$ cat src/rtl/ov7670_rgb444_capture.sv
// OV7670 QQVGA RGB444 capture: pairs camera bytes into 12-bit pixels, decimates 2x2, writes the frame buffer.
// Latency: 2-flop input sync + 1 clk to cap_we after the second byte of a kept pixel; address advances the clk after.
// No backpressure: the buffer must accept one write per cap_we pulse; clk must be >= 4x cam_pclk.
// Optional build macro OV7670_CAPTURE_TESTPAT_EN replaces camera pixel data with colour bars by stored column.
module ov7670_rgb444_capture #(
    parameter int c_cam_cols    = 160,
    parameter int c_cam_rows    = 120,
    parameter int c_img_cols    = c_cam_cols / 2,
    parameter int c_img_rows    = c_cam_rows / 2,
    parameter int c_img_pxls    = c_img_cols * c_img_rows,
    parameter int c_nb_img_pxls = 13,
    parameter int c_nb_buf      = 12
) (
    input  logic                     rst,
    input  logic                     clk,
    input  logic                     cam_pclk,
    input  logic                     cam_vsync,
    input  logic                     cam_href,
    input  logic [7:0]               cam_data,
    output logic                     cap_we,
    output logic [c_nb_img_pxls-1:0] cap_addr,
    output logic [c_nb_buf-1:0]      cap_pxl,
    output logic                     frame_done,
    output logic                     capturing
);

    localparam int nb_col = $clog2(c_cam_cols + 1);
    localparam int nb_row = $clog2(c_cam_rows + 1);
    localparam logic [nb_col-1:0]        col_max  = nb_col'(c_cam_cols);
    localparam logic [nb_row-1:0]        row_max  = nb_row'(c_cam_rows);
    localparam logic [c_nb_img_pxls-1:0] addr_max = c_nb_img_pxls'(c_img_pxls);

    localparam logic [1:0] st_idle  = 2'd0;
    localparam logic [1:0] st_sync  = 2'd1;
    localparam logic [1:0] st_frame = 2'd2;

    logic                     pclk_s1, pclk_s2, pclk_s3;
    logic                     vsync_s1, vsync_s2, vsync_s3;
    logic                     href_s1, href_s2, href_s3;
    logic [7:0]               data_s1, data_s2;
    logic                     pclk_re, vsync_rise, vsync_fall, href_fall;

    logic [1:0]               state;
    logic                     phase;
    logic [3:0]               red;
    logic [nb_col-1:0]        cam_col;
    logic [nb_row-1:0]        cam_row;
    logic [c_nb_img_pxls-1:0] addr;
    logic                     keep;
    logic [c_nb_buf-1:0]      pixel;

    // Bring every camera signal into the clk domain through matched 2-flop synchronizers, plus one edge-detect stage.
    always_ff @(posedge clk or posedge rst) begin
        if (rst) begin
            pclk_s1  <= 1'b0;
            pclk_s2  <= 1'b0;
            pclk_s3  <= 1'b0;
            vsync_s1 <= 1'b0;
            vsync_s2 <= 1'b0;
            vsync_s3 <= 1'b0;
            href_s1  <= 1'b0;
            href_s2  <= 1'b0;
            href_s3  <= 1'b0;
            data_s1  <= 8'h00;
            data_s2  <= 8'h00;
        end else begin
            pclk_s1  <= cam_pclk;
            pclk_s2  <= pclk_s1;
            pclk_s3  <= pclk_s2;
            vsync_s1 <= cam_vsync;
            vsync_s2 <= vsync_s1;
            vsync_s3 <= vsync_s2;
            href_s1  <= cam_href;
            href_s2  <= href_s1;
            href_s3  <= href_s2;
            data_s1  <= cam_data;
            data_s2  <= data_s1;
        end
    end

    assign pclk_re    = pclk_s2 & ~pclk_s3;
    assign vsync_rise = vsync_s2 & ~vsync_s3;
    assign vsync_fall = ~vsync_s2 & vsync_s3;
    assign href_fall  = ~href_s2 & href_s3;

    // Keep only even columns of even lines inside the nominal frame, and never past the end of the buffer.
    assign keep = ~cam_col[0] & ~cam_row[0] & (cam_col < col_max) & (cam_row < row_max) & (addr < addr_max);

`ifdef OV7670_CAPTURE_TESTPAT_EN
    logic [6:0] img_col;
    assign img_col = 7'(cam_col >> 1);
    assign pixel   = c_nb_buf'({{4{img_col[6]}}, {4{img_col[5]}}, {4{img_col[4]}}});
`else
    assign pixel   = c_nb_buf'({red, data_s2});
`endif

    assign cap_addr  = addr;
    assign capturing = (state == st_frame);

    // Frame FSM, byte pairing, decimation and buffer write generation.
    always_ff @(posedge clk or posedge rst) begin
        if (rst) begin
            state      <= st_idle;
            phase      <= 1'b0;
            red        <= 4'h0;
            cam_col    <= '0;
            cam_row    <= '0;
            addr       <= '0;
            cap_we     <= 1'b0;
            cap_pxl    <= '0;
            frame_done <= 1'b0;
        end else begin
            cap_we     <= 1'b0;
            frame_done <= 1'b0;
            // The write issued last cycle has been taken; move on to the next buffer slot.
            if (cap_we) begin
                addr <= addr + 1'b1;
            end
            case (state)
                st_idle: begin
                    // Wait for vertical blanking so a frame already in flight at reset is skipped.
                    if (vsync_s2) begin
                        state <= st_sync;
                    end
                end
                st_sync: begin
                    if (vsync_fall) begin
                        cam_col <= '0;
                        cam_row <= '0;
                        addr    <= '0;
                        phase   <= 1'b0;
                        state   <= st_frame;
                    end
                end
                st_frame: begin
                    if (vsync_rise) begin
                        frame_done <= (addr == addr_max);
                        state      <= st_sync;
                    end else if (href_fall) begin
                        // A dangling first byte from an odd-length line is dropped here.
                        phase   <= 1'b0;
                        cam_col <= '0;
                        if (cam_row != row_max) begin
                            cam_row <= cam_row + 1'b1;
                        end
                    end else if (pclk_re && href_s2) begin
                        if (!phase) begin
                            red   <= data_s2[3:0];
                            phase <= 1'b1;
                        end else begin
                            phase <= 1'b0;
                            if (cam_col != col_max) begin
                                cam_col <= cam_col + 1'b1;
                            end
                            if (keep) begin
                                cap_we  <= 1'b1;
                                cap_pxl <= pixel;
                            end
                        end
                    end
                end
                default: state <= st_idle;
            endcase
        end
    end

endmodule

$ cat config.mk
export PLATFORM = asap7
export DESIGN_NAME = ov7670_rgb444_capture
export DESIGN_NICKNAME = d
export VERILOG_FILES = /design/src/rtl/ov7670_rgb444_capture.sv
export SDC_FILE = /design/constraint.sdc
export NUM_CORES = 1
export LEC_CHECK = 0
export BUFFER_PORTS_ARGS = -buffer_cell BUFx2_ASAP7_75t_R
export CORE_MARGIN = 1
export CORE_UTILIZATION = 45
export CORNER = WC
export DETAILED_ROUTE_END_ITERATION = 6
export GPL_ROUTABILITY_DRIVEN = 0
export PLACE_DENSITY = 0.7
export RECOVER_POWER = 50
export SKIP_CTS_REPAIR_TIMING = 1
export SLEW_MARGIN = 20
export SYNTH_ARGS = -nofsm -noshare
export SYNTH_HDL_FRONTEND = slang
export SYNTH_SLANG_ARGS = --single-unit
$ cat constraint.sdc
# times in ps, capacitances in fF
create_clock -name clk -period 410 [get_ports clk]
set_input_delay 20.5 -clock clk [delete_from_list [all_inputs] [get_ports clk]]
set_output_delay 20.5 -clock clk [all_outputs]
set_load 2 [all_outputs]
$ cat asap7_excerpts/config.mk
# From asap7/config.mk (excerpt)
# A value set with ?= is a default, which the design's own settings replace.
export DONT_USE_CELLS          = *x1p*_ASAP7* *xp*_ASAP7*
export DONT_USE_CELLS          += SDF* ICG*
export IO_PLACER_H             ?= M4
export IO_PLACER_V             ?= M5
export PLACE_DENSITY ?= 0.60
export MIN_ROUTING_LAYER       ?= M2
export MIN_CLK_ROUTING_LAYER   ?= M4
export MAX_ROUTING_LAYER       ?= M7
$ cat asap7_excerpts/tech.lef
# From asap7/lef/asap7_tech_1x_201209.lef (excerpt)
LAYER M1
  TYPE ROUTING ;
  DIRECTION VERTICAL ;
  PITCH 0.036 ;
  WIDTH 0.018 ;
END M1
LAYER M2
  TYPE ROUTING ;
  DIRECTION HORIZONTAL ;
  WIDTH 0.018 ;
  PITCH 0.045 0.036 ;
END M2
LAYER M3
  TYPE ROUTING ;
  DIRECTION VERTICAL ;
  PITCH 0.036 ;
  WIDTH 0.018 ;
END M3
LAYER M4
  TYPE ROUTING ;
  DIRECTION HORIZONTAL ;
  PITCH 0.048 ;
  WIDTH 0.024 ;
END M4
LAYER M5
  TYPE ROUTING ;
  DIRECTION VERTICAL ;
  PITCH 0.048 ;
  WIDTH 0.024 ;
END M5
LAYER M6
  TYPE ROUTING ;
  DIRECTION HORIZONTAL ;
  PITCH 0.064 ;
  WIDTH 0.032 ;
END M6
LAYER M7
  TYPE ROUTING ;
  DIRECTION VERTICAL ;
  PITCH 0.064 ;
  WIDTH 0.032 ;
  TYPE ROUTING ;
  DIRECTION VERTICAL ;
END M7
# From asap7/lef/asap7sc7p5t_28_R_1x_220121a.lef (excerpt)
SITE asap7sc7p5t
  CLASS CORE ;
  SIZE 0.054 BY 0.270 ;
END asap7sc7p5t
$ cat asap7_excerpts/setRC.tcl
# From asap7/setRC.tcl (excerpt)
# Resistance in kohm and capacitance in fF, per um of wire. Final timing uses extracted values instead.
set_layer_rc -layer M2 -resistance 4.62311E-02 -capacitance 1.84542E-01
set_layer_rc -layer M3 -resistance 3.63251E-02 -capacitance 1.53955E-01
set_layer_rc -layer M4 -resistance 2.03083E-02 -capacitance 1.89434E-01
set_layer_rc -layer M5 -resistance 1.93005E-02 -capacitance 1.71593E-01
set_layer_rc -layer M6 -resistance 1.18619E-02 -capacitance 1.76146E-01
set_layer_rc -layer M7 -resistance 1.25311E-02 -capacitance 1.47030E-01
set_wire_rc -signal -resistance 3.23151E-02 -capacitance 1.73323E-01
set_wire_rc -clock -resistance 5.13971E-02 -capacitance 1.44549E-01
$ cat asap7_excerpts/cells.lib
/* Parts of the Liberty data used for synthesis and timing (excerpt, values as in the source). It
   holds, for a selection of cell families, the type with the most instances after synthesis of run
   1. It also covers part of the worst setup path after layout of run 1. Delay tables are given for
   some arcs of that path. The other tables are samples, cut to their first index points. Units and
   nominal conditions, the same in each file, are given once. Other cells, attributes and tables are
   omitted. */
/* asap7/lib/NLDM/asap7sc7p5t_AO_RVT_SS_nldm_211120.lib.gz */
library (asap7sc7p5t_AO_RVT_SS_nldm_211120) {
  delay_model : table_lookup;
  capacitive_load_unit (1,ff);
  leakage_power_unit : "1pW";
  time_unit : "1ps";
  voltage_unit : "1V";
  nom_temperature : 100;
  nom_voltage : 0.63;
  operating_conditions (PVT_0P63V_100C) {
    process : 1;
    temperature : 100;
    voltage : 0.63;
  }
  cell (AOI21x1_ASAP7_75t_R) {
    area : 0.11664;
    leakage_power () {
      value : 1808.77;
    }
    pin (Y) {
      direction : output;
      function : "(!A1 * !B) + (!A2 * !B)";
    }
    pin (A1) {
      direction : input;
      capacitance : 1.02945;
    }
    pin (A2) {
      direction : input;
      capacitance : 0.885352;
    }
    pin (B) {
      direction : input;
      capacitance : 1.06635;
    }
  }
}
/* asap7/lib/NLDM/asap7sc7p5t_INVBUF_RVT_SS_nldm_220122.lib.gz */
library (asap7sc7p5t_INVBUF_RVT_SS_nldm_211120) {
  cell (INVx1_ASAP7_75t_R) {
    area : 0.04374;
    leakage_power () {
      value : 707.158;
    }
    pin (Y) {
      direction : output;
      function : "!A";
    }
    pin (A) {
      direction : input;
      capacitance : 0.578766;
    }
  }
}
/* asap7/lib/NLDM/asap7sc7p5t_SEQ_RVT_SS_nldm_220123.lib */
library (asap7sc7p5t_SEQ_RVT_SS_nldm_220123) {
  lu_table_template (delay_template_7x7) {
    variable_1 : input_net_transition;
    variable_2 : total_output_net_capacitance;
  }
  power_lut_template (passive_power_template_7x1) {
    variable_1 : input_transition_time;
  }
  cell (DFFASRHQNx1_ASAP7_75t_R) {
    area : 0.37908;
    leakage_power () {
      value : 4004.39;
    }
    pin (QN) {
      direction : output;
      function : "IQN";
      timing () {
        related_pin : "CLK";
        timing_sense : non_unate;
        timing_type : rising_edge;
        cell_fall (delay_template_7x7) {
          index_1 ("5, 10, 20, 40, 80, 160, 320");
          index_2 ("0.72, 1.44, 2.88, 5.76, 11.52, 23.04, 46.08");
          values ( \
            "80.3453, 89.6984, 103.894, 124.444, 157.11, 215.258, 327.35", \
            "82.1774, 91.5516, 105.75, 126.286, 158.988, 217.08, 329.112", \
            "85.879, 95.2297, 109.433, 129.978, 162.66, 220.817, 332.963", \
            "92.7843, 102.134, 116.347, 136.878, 169.595, 227.733, 339.94", \
            "103.8, 113.186, 127.4, 147.952, 180.674, 238.76, 350.848", \
            "119.48, 128.851, 143.06, 163.615, 196.357, 254.443, 366.515", \
            "141.763, 151.05, 165.217, 185.76, 218.484, 276.574, 388.898" \
          );
        }
      }
    }
    pin (CLK) {
      direction : input;
      capacitance : 0.433982;
      internal_power () {
        when : "(!D * !RESETN * !SETN * !QN)";
        rise_power (passive_power_template_7x1) {
          index_1 ("5, 10");
          values ( \
            "0.212268, 0.210696" \
          );
        }
      }
    }
    pin (D) {
      direction : input;
      capacitance : 0.527811;
    }
    pin (RESETN) {
      direction : input;
      capacitance : 0.704025;
    }
    pin (SETN) {
      direction : input;
      capacitance : 1.02641;
    }
    ff (IQN,IQNN) {
      clear : "!SETN";
      clocked_on : "CLK";
      next_state : "!D";
      preset : "!RESETN";
    }
  }
}
/* asap7/lib/NLDM/asap7sc7p5t_SIMPLE_RVT_SS_nldm_211120.lib.gz */
library (asap7sc7p5t_SIMPLE_RVT_SS_nldm_211120) {
  lu_table_template (delay_template_7x7_x1) {
    variable_1 : input_net_transition;
    variable_2 : total_output_net_capacitance;
  }
  cell (AND2x2_ASAP7_75t_R) {
    area : 0.08748;
    leakage_power () {
      value : 2258.46;
    }
    pin (Y) {
      direction : output;
      function : "(A * B)";
    }
    pin (A) {
      direction : input;
      capacitance : 0.447496;
    }
    pin (B) {
      direction : input;
      capacitance : 0.490388;
    }
  }
  cell (AND2x4_ASAP7_75t_R) {
    area : 0.1458;
    pin (Y) {
      direction : output;
      function : "(A * B)";
      timing () {
        related_pin : "B";
        timing_sense : positive_unate;
        timing_type : combinational;
        cell_rise (delay_template_7x7_x1) {
          index_1 ("5, 10, 20, 40, 80, 160, 320");
          index_2 ("2.88, 5.76, 11.52, 23.04, 46.08, 92.16, 184.32");
          values ( \
            "26.8267, 32.4582, 42.4142, 61.3211, 98.4375, 172.419, 320.212", \
            "28.371, 33.9928, 43.9533, 62.8167, 99.9406, 173.908, 321.657", \
            "31.7077, 37.3114, 47.2811, 66.1384, 103.271, 177.245, 324.986", \
            "37.8685, 43.4613, 53.421, 72.3077, 109.435, 183.454, 331.225", \
            "46.6679, 52.425, 62.5623, 81.5753, 118.725, 192.673, 340.453", \
            "58.7975, 64.7971, 75.0238, 94.0764, 131.304, 205.325, 353.032", \
            "74.5627, 81.2622, 91.7229, 110.684, 147.715, 221.954, 369.944" \
          );
        }
      }
    }
    pin (A) {
      direction : input;
      capacitance : 0.952813;
    }
    pin (B) {
      direction : input;
      capacitance : 0.914873;
    }
  }
  cell (OR4x1_ASAP7_75t_R) {
    area : 0.10206;
    pin (Y) {
      direction : output;
      function : "(A) + (B) + (C) + (D)";
      timing () {
        related_pin : "C";
        timing_sense : positive_unate;
        timing_type : combinational;
        cell_fall (delay_template_7x7_x1) {
          index_1 ("5, 10, 20, 40, 80, 160, 320");
          index_2 ("0.72, 1.44, 2.88, 5.76, 11.52, 23.04, 46.08");
          values ( \
            "55.8305, 62.1563, 72.2673, 88.9718, 118.536, 174.891, 286.385", \
            "56.8317, 63.1459, 73.2411, 89.9646, 119.531, 175.885, 287.384", \
            "58.7006, 65.0076, 75.1061, 91.827, 121.428, 177.756, 289.253", \
            "62.1578, 68.4598, 78.5703, 95.2756, 124.853, 181.19, 292.716", \
            "68.5641, 74.97, 85.1382, 101.969, 131.607, 187.915, 299.43", \
            "77.4539, 84.1589, 94.863, 112.248, 142.525, 199.155, 310.546", \
            "92.0786, 99.2649, 110.555, 128.498, 159.276, 216.44, 328.729" \
          );
        }
      }
    }
    pin (A) {
      direction : input;
      capacitance : 0.553988;
    }
    pin (B) {
      direction : input;
      capacitance : 0.50988;
    }
    pin (C) {
      direction : input;
      capacitance : 0.505853;
    }
    pin (D) {
      direction : input;
      capacitance : 0.524946;
    }
  }
}
## Cells and area after synthesis of run 1, for the excerpt's cell types

Cells by type:

| cell | count | total area (um2) |
|---|---|---|
| DFFASRHQNx1 | 74 | 28.052 |
| INVx1 | 59 | 2.581 |
| AND2x2 | 26 | 2.274 |
| AOI21x1 | 17 | 1.983 |
| OR4x1 | 14 | 1.429 |
| AND2x4 | 1 | 0.146 |
| types not in the excerpt (23) | 129 | 12.553 |
| all cells | 320 | 49.018 |

## Cell delays on the worst setup path of the routed design of run 1

With extracted wires. A load is pins plus wire; the timer also models wire resistance, so a delay can differ from the table's value at that load.

- Path type: reg-to-reg
- Clock arrival at the launching flip-flop: 102.6 ps

Arc by arc:

| cell | timing arc | transitions | input wire delay (ps) | input transition (ps) | output load (fF) | cell delay (ps) | arrival at the output (ps) |
|---|---|---|---|---|---|---|---|
| DFFASRHQNx1 | CLK->QN | rise->fall | 0.0 | 68.5 | 1.28 | 107.8 | 210.4 |
| OR4x1 | B->Y | fall->fall | 0.1 | 42.2 | 1.43 | 66.8 | 277.3 |
| OR4x1 | C->Y | fall->fall | 0.2 | 30.1 | 3.28 | 79.0 | 356.6 |
| OR4x1 | A->Y | fall->fall | 0.3 | 49.3 | 1.99 | 69.7 | 426.5 |
| XNOR2x1 | B->Y | fall->rise | 0.1 | 36.4 | 0.97 | 23.8 | 450.5 |
| AND2x4 | B->Y | rise->rise | 0.0 | 29.8 | 0.63 | 30.3 | 480.9 |

- Arrival: 480.9 ps
- Required time: 484.8 ps
- Path slack: 3.9 ps

==> qor.txt, run 1 <==
final worst-path cycle share -> 99.1%
maximum clock insertion buffer count -> 2
router iterations before antenna repair -> 3
initial DRC count -> 120
first-pass GRT wire length -> 1380 um
Cell Pwr Density -> 3810 nW/um^2
io pins -> 41
CTS H-tree depth -> 3
Distinct cells, synth -> 29
fillcell total -> 567
arrival time worst endpoint -> 481 ps
Post-Syn Area -> 49.0 um^2
Worst Setup Slack, final -> 3.89 ps
max_cap viols -> 0
placeable core area -> 106 um^2
vias per inst -> 5.86
Max Slew Vio Count -> 29
final hold viol count -> 0
IO Port Bufs -> 40
die width -> 12.4 um
share of layout cells above drive strength 1 -> 37.9%
post-synthesis area per instance -> 0.153 um^2
hold crit path type -> input port to register
Layout Nets -> 546
peak supply drop -> 1.70 mV
critical path type -> register to register
final WL -> 891 um
cts bufs inserted -> 9
M2 WL -> 323 um
CTS tree -> done
std cell rows -> 38
CP Data Required Time -> 485 ps
Setup Skew -> 11.7 ps
unrepaired setup endpoints after global routing -> true
TritonCTS Sinks -> 74
Main synth FF type -> DFFASRHQNx1
antenna viol nets, final -> 0
Async S/R FF share, synth -> 100%
Slew @ Worst Pin -> 370 ps
Die Span Y -> 12.4 um
DP Worst Slack -> 5.33 ps
DRC -> 0
Core Util, Final -> 62.3%
CP Max Fanout -> 5
M4 routed WL -> 67 um
fmax -> 2460 MHz
via count -> 3600
wire length on M3 -> 472 um
Worst-path clk slew -> 68 ps
WL per Instance -> 1.45 um
register area share after synthesis -> 57.2%
Die Area -> 155 um^2
min cycle time layout -> 406 ps
Post-Syn Instances -> 320
n_diodes -> 0
Crit. End Element -> register
yosys warns -> 1
CP startpoint kind -> register
flops & latches, synth -> 74
Clock Latency Late Sink -> 103 ps
starting density of the core -> 46.1%
Slew HR -> -15.6%
total track usage -> 7.02%
Layout Cells excl Fill -> 614
failing checks -> slew limit
final setup vio count -> 0
CTS root buf -> BUFx2
vias in the first global route -> 3134
DP HPWL -> 630 um
placed instance count -> 534
Leak -> 703 nW
outcome -> complete, but fails checks
grt total ovfl -> 0
largest net degree at the start of global routing -> 42
Area Overhead vs Synth -> 35.2%
==> state kept, by name (all words and copies together) (netlist names), 2 cells and up <==
name / flops
cam_row: 7
state: 2
red: 4
cap_addr: 13
cam_col: 8
data_s1: 8
cap_pxl: 12
data_s2: 8
==> path summary, 6_finish.rpt <==
kind | from | to | slack [ps] | depth (start not counted)
setup / recovery | cap_addr[1] | cap_addr[12] | 4 | 5
max in group asynchronous | rst | cam_col[6] | 111 | 6
min in group asynchronous | rst | cap_we | 85 | 5
hold reg to reg | pclk_s1 | pclk_s2 | 59 | 1
setup reg to reg | cap_addr[1] | cap_addr[12] | 4 | 5
hold / removal | cam_pclk | pclk_s1 | 13 | 5
==> power by group <==
group | leakage (nW) | internal (W) | total, W | switching [W]
Sequential | 153 | 0.000117 | 0.000123 | 0.00000589
Clock | 19.9 | 0.0000269 | 0.0000941 | 0.0000672
Combinational | 530 | 0.0000153 | 0.0000359 | 0.0000201
Total | 703 | 0.000159 | 0.000253 | 0.0000932
==> critical path: stages (launching register included) <==
cell and delay, ps:
DFFASRHQNx1 108, OR4x1 67, OR4x1 79, OR4x1 70, XNOR2x1 24, AND2x4 30
==> final cells by class <==
class	instances	area (um^2)	share of cell area, %
well taps	76	2.22	3.35
clock buffers	9	0.656	0.990
clock inverters	7	1.53	2.31
tie cells	74	3.24	4.89
multi-input cells	172	17.5	26.4
flip-flops and latches	74	28.1	42.3
repair buffers	139	10.3	15.5
inverters	63	2.83	4.27
==> cells in the final DEF (no fill, tap or decap), types with 12 or more instances in the layout <==
master         n
AND2x2        26
AND3x1        16
AO21x1        14
AOI21x1       17
BUFx2        143
DFFASRHQNx1   74
INVx1         58
NAND2x1       12
OR3x1         15
OR4x1         14
TIEHIx1       74
==> per-layer routing <==
| metal | vias up | GRT usage, % | share of wire, % |
|---|---|---|---|
| M7 | - | 0 | 0 |
| M5 | 0 | 2.72 | 3.1 |
| M4 | 35 | 2.74 | 7.5 |
| M3 | 145 | 13.9 | 53 |
| M2 | 2012 | 15.3 | 36 |
| M1 | 1408 | - | - |
| M6 | 0 | 0 | 0 |
==> per-stage QoR <==
step / hold slack [ps] / TNS [ps] / total power [W] / area (um^2)
2_1_floorplan: 1.64 / -47.5 / 0.000147 / 52.2
3_3_place_gp: 27.3 / 0 / 0.000154 / 59.4
3_5_place_dp: 27.4 / 0 / 0.000154 / 59.4
4_1_cts: -101 / -46.7 / 0.000246 / 61.6
5_1_grt: 2.65 / -35.1 / 0.000263 / 66.3
6_report: 13.1 / 0 / 0.000253 / 66.3
==> synth_stat cells, types with 4 or more instances <==
master	n	share of area [%]
DFFASRHQNx1	74	57
INVx1	59	5.3
AND2x2	26	4.6
AOI21x1	17	4.0
AND3x1	16	2.9
AO21x1	15	2.7
OR3x1	15	2.7
OR4x1	14	2.9
NAND2x1	13	2.3
NOR2x1	11	2.0
BUFx2	10	1.5
AND4x1	6	1.2
OAI21x1	6	1.4
AO32x1	5	1.2
AND5x1	4	0.95
INVx2	4	0.48
OR2x2	4	0.71
==> cell families after synthesis <==
family / count (synthesis) / synth area share [%]
and+or+nand+nor: 115 / 22.0
DFF: 74 / 57.2
buffers and inverters: 73 / 7.23
AOI/OAI and AO/OA: 54 / 12.5
xor gates and xnor gates: 3 / 1.01
other: 1 / 0.0892
No activity file was read; power rests on OpenSTA's default activity.
==> run 2, diff against run 1 <==
CORE_UTILIZATION = 40   (was 45)
PLACE_DENSITY = 0.64   (was 0.7)
==> qor.txt, run 2 (synthesis results as in run 1) <==
wire length on M3 -> 441 um (-6.6%)
total track usage -> 6.49% (-0.53 points)
M4 routed WL -> 58 um (-13%)
Die Span Y -> 13.1 um (+5.1%)
Crit. End Element -> register
initial DRC count -> 94 (-22%)
Slew HR -> -30.7% (-15 points)
DP HPWL -> 619 um (-1.7%)
M2 Usage GRT -> 14.1% (-1.2 points)
io pins -> 41 (unchanged)
DRC -> 0 (unchanged)
peak supply drop -> 1.87 mV (+10%)
Setup Skew -> 5.44 ps (-6.27 ps)
hold path start -> cam_data[3]
starting density of the core -> 41.2% (-4.9 points)
WL per Instance -> 1.44 um (-0.87%)
Die Area -> 171 um^2 (+10%)
maximum clock insertion buffer count -> 2 (unchanged)
CTS root buf -> BUFx4
first-pass GRT wire length -> 1400 um (+1.4%)
commonest cells after routing, fill and taps aside -> 114 x BUFx2, 74 x DFFASRHQNx1, 74 x TIEHIx1
Max Slew Vio Count -> 33 (+14%)
vias in the first global route -> 3188 (+1.7%)
Cell Pwr Density -> 3990 nW/um^2 (+4.7%)
CTS H-tree depth -> 3 (unchanged)
final worst-path cycle share -> 98.6% (-0.43 points)
router iterations before antenna repair -> 4 (+1)
CTS tree -> done
max_cap viols -> 0 (unchanged)
Worst-path clk slew -> 33 ps (-36 ps)
CP Max Fanout -> 5 (unchanged)
min cycle time layout -> 404 ps (-1.76 ps)
Setup Total Neg Slack -> 0 ps (unchanged)
GRT M4 Usage -> 1.74% (-1.0 points)
share of layout cells above drive strength 1 -> 34.5% (-3.4 points)
IO Port Bufs -> 40 (unchanged)
hold crit path type -> input port to register
largest net degree at the start of global routing -> 44 (+4.8%)
Leak -> 681 nW (-3.1%)
cts bufs inserted -> 9 (unchanged)
Layout Cells excl Fill -> 593 (-3.4%)
Area Overhead vs Synth -> 30.4%
placeable core area -> 119 um^2 (+12%)
placed instance count -> 535 (+0.19%)
commonest non-fill, non-tap cell in the layout -> BUFx2
R2R cell count -> 5 (unchanged)
Critical R2R Launch -> cap_we
Core Util, Final -> 53.7% (-8.6 points)
CP startpoint kind -> register
critical path type -> register to register
failing checks -> slew limit
Layout Nets -> 523 (-4.2%)
arrival time worst endpoint -> 467 ps (-14 ps)
worst hold slack -> 5.28 ps (-7.81 ps)
via count -> 3444 (-4.3%)
final WL -> 853 um (-4.3%)
Clock Latency Late Sink -> 90 ps (-12 ps)
Global Route M3 Usage -> 12.9% (-0.97 points)
grt total ovfl -> 0 (unchanged)
Largest register FFs -> 13 (unchanged)
outcome -> complete, but fails checks
CP Launch Point -> cap_we
std cell rows -> 40 (+5.3%)
final hold viol count -> 0 (unchanged)
hold depth -> 4 (-1)
n_diodes -> 0 (unchanged)
die width -> 13.1 um (+5.1%)
vias per inst -> 5.81 (-0.95%)
final setup vio count -> 0 (unchanged)
antenna viol nets, final -> 0 (unchanged)
TritonCTS Sinks -> 74 (unchanged)
gr busiest metal -> M2
M2 WL -> 316 um (-2.2%)
Slew @ Worst Pin -> 418 ps (+48.4 ps)
CP Data Required Time -> 472 ps (-12 ps)
fmax -> 2470 MHz (+0.44%)
[run 2: cell count changes in the layout (fill, tap and decap cells not counted), moves of 2 or more]
| cell | change |
|---|---|
| BUFx2 | -29 |
| BUFx4 | +9 |
| CKINVDCx5p33 | -4 |
| BUFx3 | -2 |
[run 2: worst paths after layout]
check / slack [ps] / end
worst min-delay path: 5 / data_s1[3]
worst max register to register: 6 / cap_addr[12]
worst min register to register: 64 / data_s2[1]
worst max-delay path: 6 / cap_addr[12]
max in group asynchronous: 67 / cam_col[5]
min in group asynchronous: 93 / data_s1[5]
[run 2: power by group]
part | internal, W | total (W) | leakage, nW | switching, W
clock | 0.0000443 | 0.0000984 | 23.5 | 0.0000541
sequential | 0.000117 | 0.000123 | 153 | 0.00000558
combinational | 0.0000137 | 0.0000338 | 505 | 0.0000196
total | 0.000175 | 0.000255 | 681 | 0.0000793
[run 2: per-layer routing]
layer | up-vias | share of wire, %
M5 | 0 | 4.3
M4 | 37 | 6.8
M3 | 135 | 52
M2 | 1912 | 37
M6 | 0 | 0
M7 | - | 0
M1 | 1360 | -
[run 2: layout make-up]
cell class                 count  area (um^2)
sequential                    74         28.1
clock buffer                  12         1.27
tie                           74         3.24
tap                           80         2.33
inverter                      63         2.81
timing repair buffer         116         8.63
multi-input combinational    172         17.4
clock inverter                 2        0.160
fill                         619         55.1
[run 2: stage by stage]
stage | setup WS, ps | power [W] | area (um^2)
3_5_place_dp | 3.10 | 0.000155 | 59.3
3_3_place_gp | 5.97 | 0.000154 | 59.3
2_1_floorplan | -20.9 | 0.000147 | 52.2
5_1_grt | -0.172 | 0.000266 | 63.9
6_report | 5.65 | 0.000255 | 63.9
4_1_cts | -2.77 | 0.000252 | 60.8
[run 2: worst max-delay path, cell delays in order, from the launching register on]
cell	delay, ps
DFFASRHQNx1	100
OR4x1	71
OR4x1	79
OR4x1	70
XNOR2x1	24
AND2x4	30
==> run 3, diff against run 2 <==
clock period = 355 ps   (was 410 ps; I/O delays follow)
==> qor.txt, run 3 (synthesis results as in run 1) <==
commonest non-fill, non-tap cell in the layout -> BUFx2
Clock Latency Late Sink -> 92 ps (about the same)
Top delay family on crit path -> simple AND/OR/NAND/NOR gates
Comb pwr share -> 16.2% (+3.0 points)
critical path type -> register to register
Worst Setup Slack, final -> -44.0 ps (-49.6 ps)
final setup vio count -> 40 (+40)
outcome -> complete, but fails checks
max_cap viols -> 0 (unchanged)
CP startpoint kind -> register
Buf/Inv on CP -> 0 (unchanged)
grt total ovfl -> 0 (unchanged)
starting density of the core -> 41.2% (unchanged)
hold path start -> cam_data[3]
DP HPWL -> 648 um (+4.6%)
Critical R2R Launch -> cap_addr[5]
peak supply drop -> 2.81 mV (+51%)
io pins -> 41 (unchanged)
clock share of power -> 37.7% (-0.9 points)
final WL -> 899 um (+5.4%)
Die Area -> 171 um^2 (unchanged)
Seq pwr share -> 46.1% (-2.1 points)
Slowest cell on crit path -> DFFASRHQNx1
cell repeated most along the worst path -> OR4x1
n_diodes -> 0 (unchanged)
IO Port Bufs -> 40 (unchanged)
Critical R2R Capture -> cap_addr[12]
fillcell total -> 651 (+5.2%)
CP Data Required Time -> 418 ps (-55 ps)
Cell Pwr Density -> 4450 nW/um^2 (+12%)
placed cell area -> 62.9 um^2 (+6.0%)
hold crit path type -> input port to register
critical path's largest stage delay -> 98 ps (-2 ps)
WL per Instance -> 1.41 um (-2.2%)
CP Max Fanout -> 5 (unchanged)
failing checks -> setup timing
Layout Nets -> 569 (+8.8%)
vias in the first global route -> 3348 (+5.0%)
largest net degree at the start of global routing -> 38 (-14%)
Sw Ratio -> 32.1% (+1.0 points)
CTS root buf -> BUFx4
Core Util, Final -> 58.0% (+4.3 points)
std cell rows -> 40 (unchanged)
Largest register FFs -> 13 (unchanged)
R2R cell count -> 5 (unchanged)
first-pass GRT wire length -> 1450 um (+3.5%)
TritonCTS Sinks -> 74 (unchanged)
hold depth -> 5 (+1)
Hold Path End -> data_s1[3]
arrival time worst endpoint -> 462 ps (-5 ps)
Switch Pwr -> 0.0000986 W (+24%)
share of layout cells above drive strength 1 -> 41.3% (+6.8 points)
Layout Cells excl Fill -> 639 (+7.8%)
R2R setup slack -> -44 ps (-50 ps)
commonest cells after routing, fill and taps aside -> 145 x BUFx2, 74 x DFFASRHQNx1, 74 x TIEHIx1
fmax -> 2510 MHz (+1.3%)
vias per inst -> 5.68 (-2.3%)
die width -> 13.1 um (unchanged)
unrepaired setup endpoints after global routing -> true
CTS H-tree depth -> 3 (unchanged)
Die Span Y -> 13.1 um (unchanged)
final hold viol count -> 0 (unchanged)
placed instance count -> 570 (+6.5%)
final worst-path cycle share -> 112% (+14 points)
CTS tree -> done
total track usage -> 6.61% (+0.12 points)
initial DRC count -> 81 (-14%)
internal power -> 0.000208 W (+19%)
DP Worst Slack -> -46.0 ps (-49.1 ps)
Slew @ Worst Pin -> 257 ps (-162 ps)
Worst-path clk slew -> 36 ps (+3 ps)
Max Slew Vio Count -> 0 (-100%)
Setup Skew -> 6.12 ps (+0.677 ps)
min cycle time layout -> 399 ps (-5.35 ps)
placeable core area -> 119 um^2 (unchanged)
Area Overhead vs Synth -> 40.8%
via count -> 3627 (+5.3%)
Cell Chain, Critical Path -> OR4x1 > OR4x1 > OR4x1 > XNOR2x1 > AND2x4
Leak -> 804 nW (+18%)
Crit. End Element -> register
antenna viol nets, final -> 0 (unchanged)
fin area -> 69.0 um^2 (+8.0%)
router iterations before antenna repair -> 2 (-2)
Slew HR -> 19.8% (+50 points)
maximum clock insertion buffer count -> 2 (unchanged)
cts bufs inserted -> 9 (unchanged)
DRC -> 0 (unchanged)
worst hold slack -> 27.3 ps (+22.1 ps)
## run 3: routing by layer
layer  GRT usage [%]  routed length [um]  up-vias
M1                 -                   -     1451
M2              13.8                 338     1988
M3              13.7                 470      158
M4              2.21                  59       30
M5              2.70                  31        0
M6                 0                   0        0
M7                 0                   0        -
## run 3: cell type report
class                           instances  area [um^2]  area share, %
Clock buffer                           10         1.12           1.63
Clock inverter                          4        0.335          0.486
Inverter                               63         2.86           4.14
Multi-Input combinational cell        172         18.6           27.0
Sequential cell                        74         28.1           40.6
Tap cell                               80         2.33           3.38
Tie cell                               74         3.24           4.69
Timing Repair Buffer                  162         12.5           18.1
## run 3: worst max-delay path by stage
stage                            from      endpoint  slack [ps]  cells after the start
after floorplan           cap_addr[0]  cap_addr[12]         -76                      5
after global placement    cap_addr[6]  cap_addr[12]         -39                      5
after detailed placement  cap_addr[5]  cap_addr[12]         -46                      5
after CTS                 cap_addr[5]  cap_addr[12]         -55                      5
after global routing      cap_addr[2]  cap_addr[12]         -52                      5
final                     cap_addr[5]  cap_addr[12]         -44                      5
## run 3: through the flow
step           TNS (ps)  total power, W
6_report           -891        0.000307
2_1_floorplan      -968        0.000171
3_5_place_dp       -912        0.000184
5_1_grt           -1403        0.000319
3_3_place_gp       -760        0.000183
4_1_cts           -1117        0.000299
## run 3: worst min-delay path, cell delays in order
cell,delay [ps]
BUFx2,23
BUFx2,26
BUFx2,26
BUFx2,26
BUFx2,27
## run 3: power by group through the flow
| stage | Sequential (W) | Combinational, W | Clock [W] |
|---|---|---|---|
| after detailed placement | 0.000146 | 0.0000384 | 0 |
| after CTS | 0.000142 | 0.0000385 | 0.000118 |
| after global routing | 0.000142 | 0.0000531 | 0.000123 |
| after floorplan | 0.000146 | 0.0000251 | 0 |
| after global placement | 0.000145 | 0.0000380 | 0 |
| final | 0.000142 | 0.0000498 | 0.000116 |
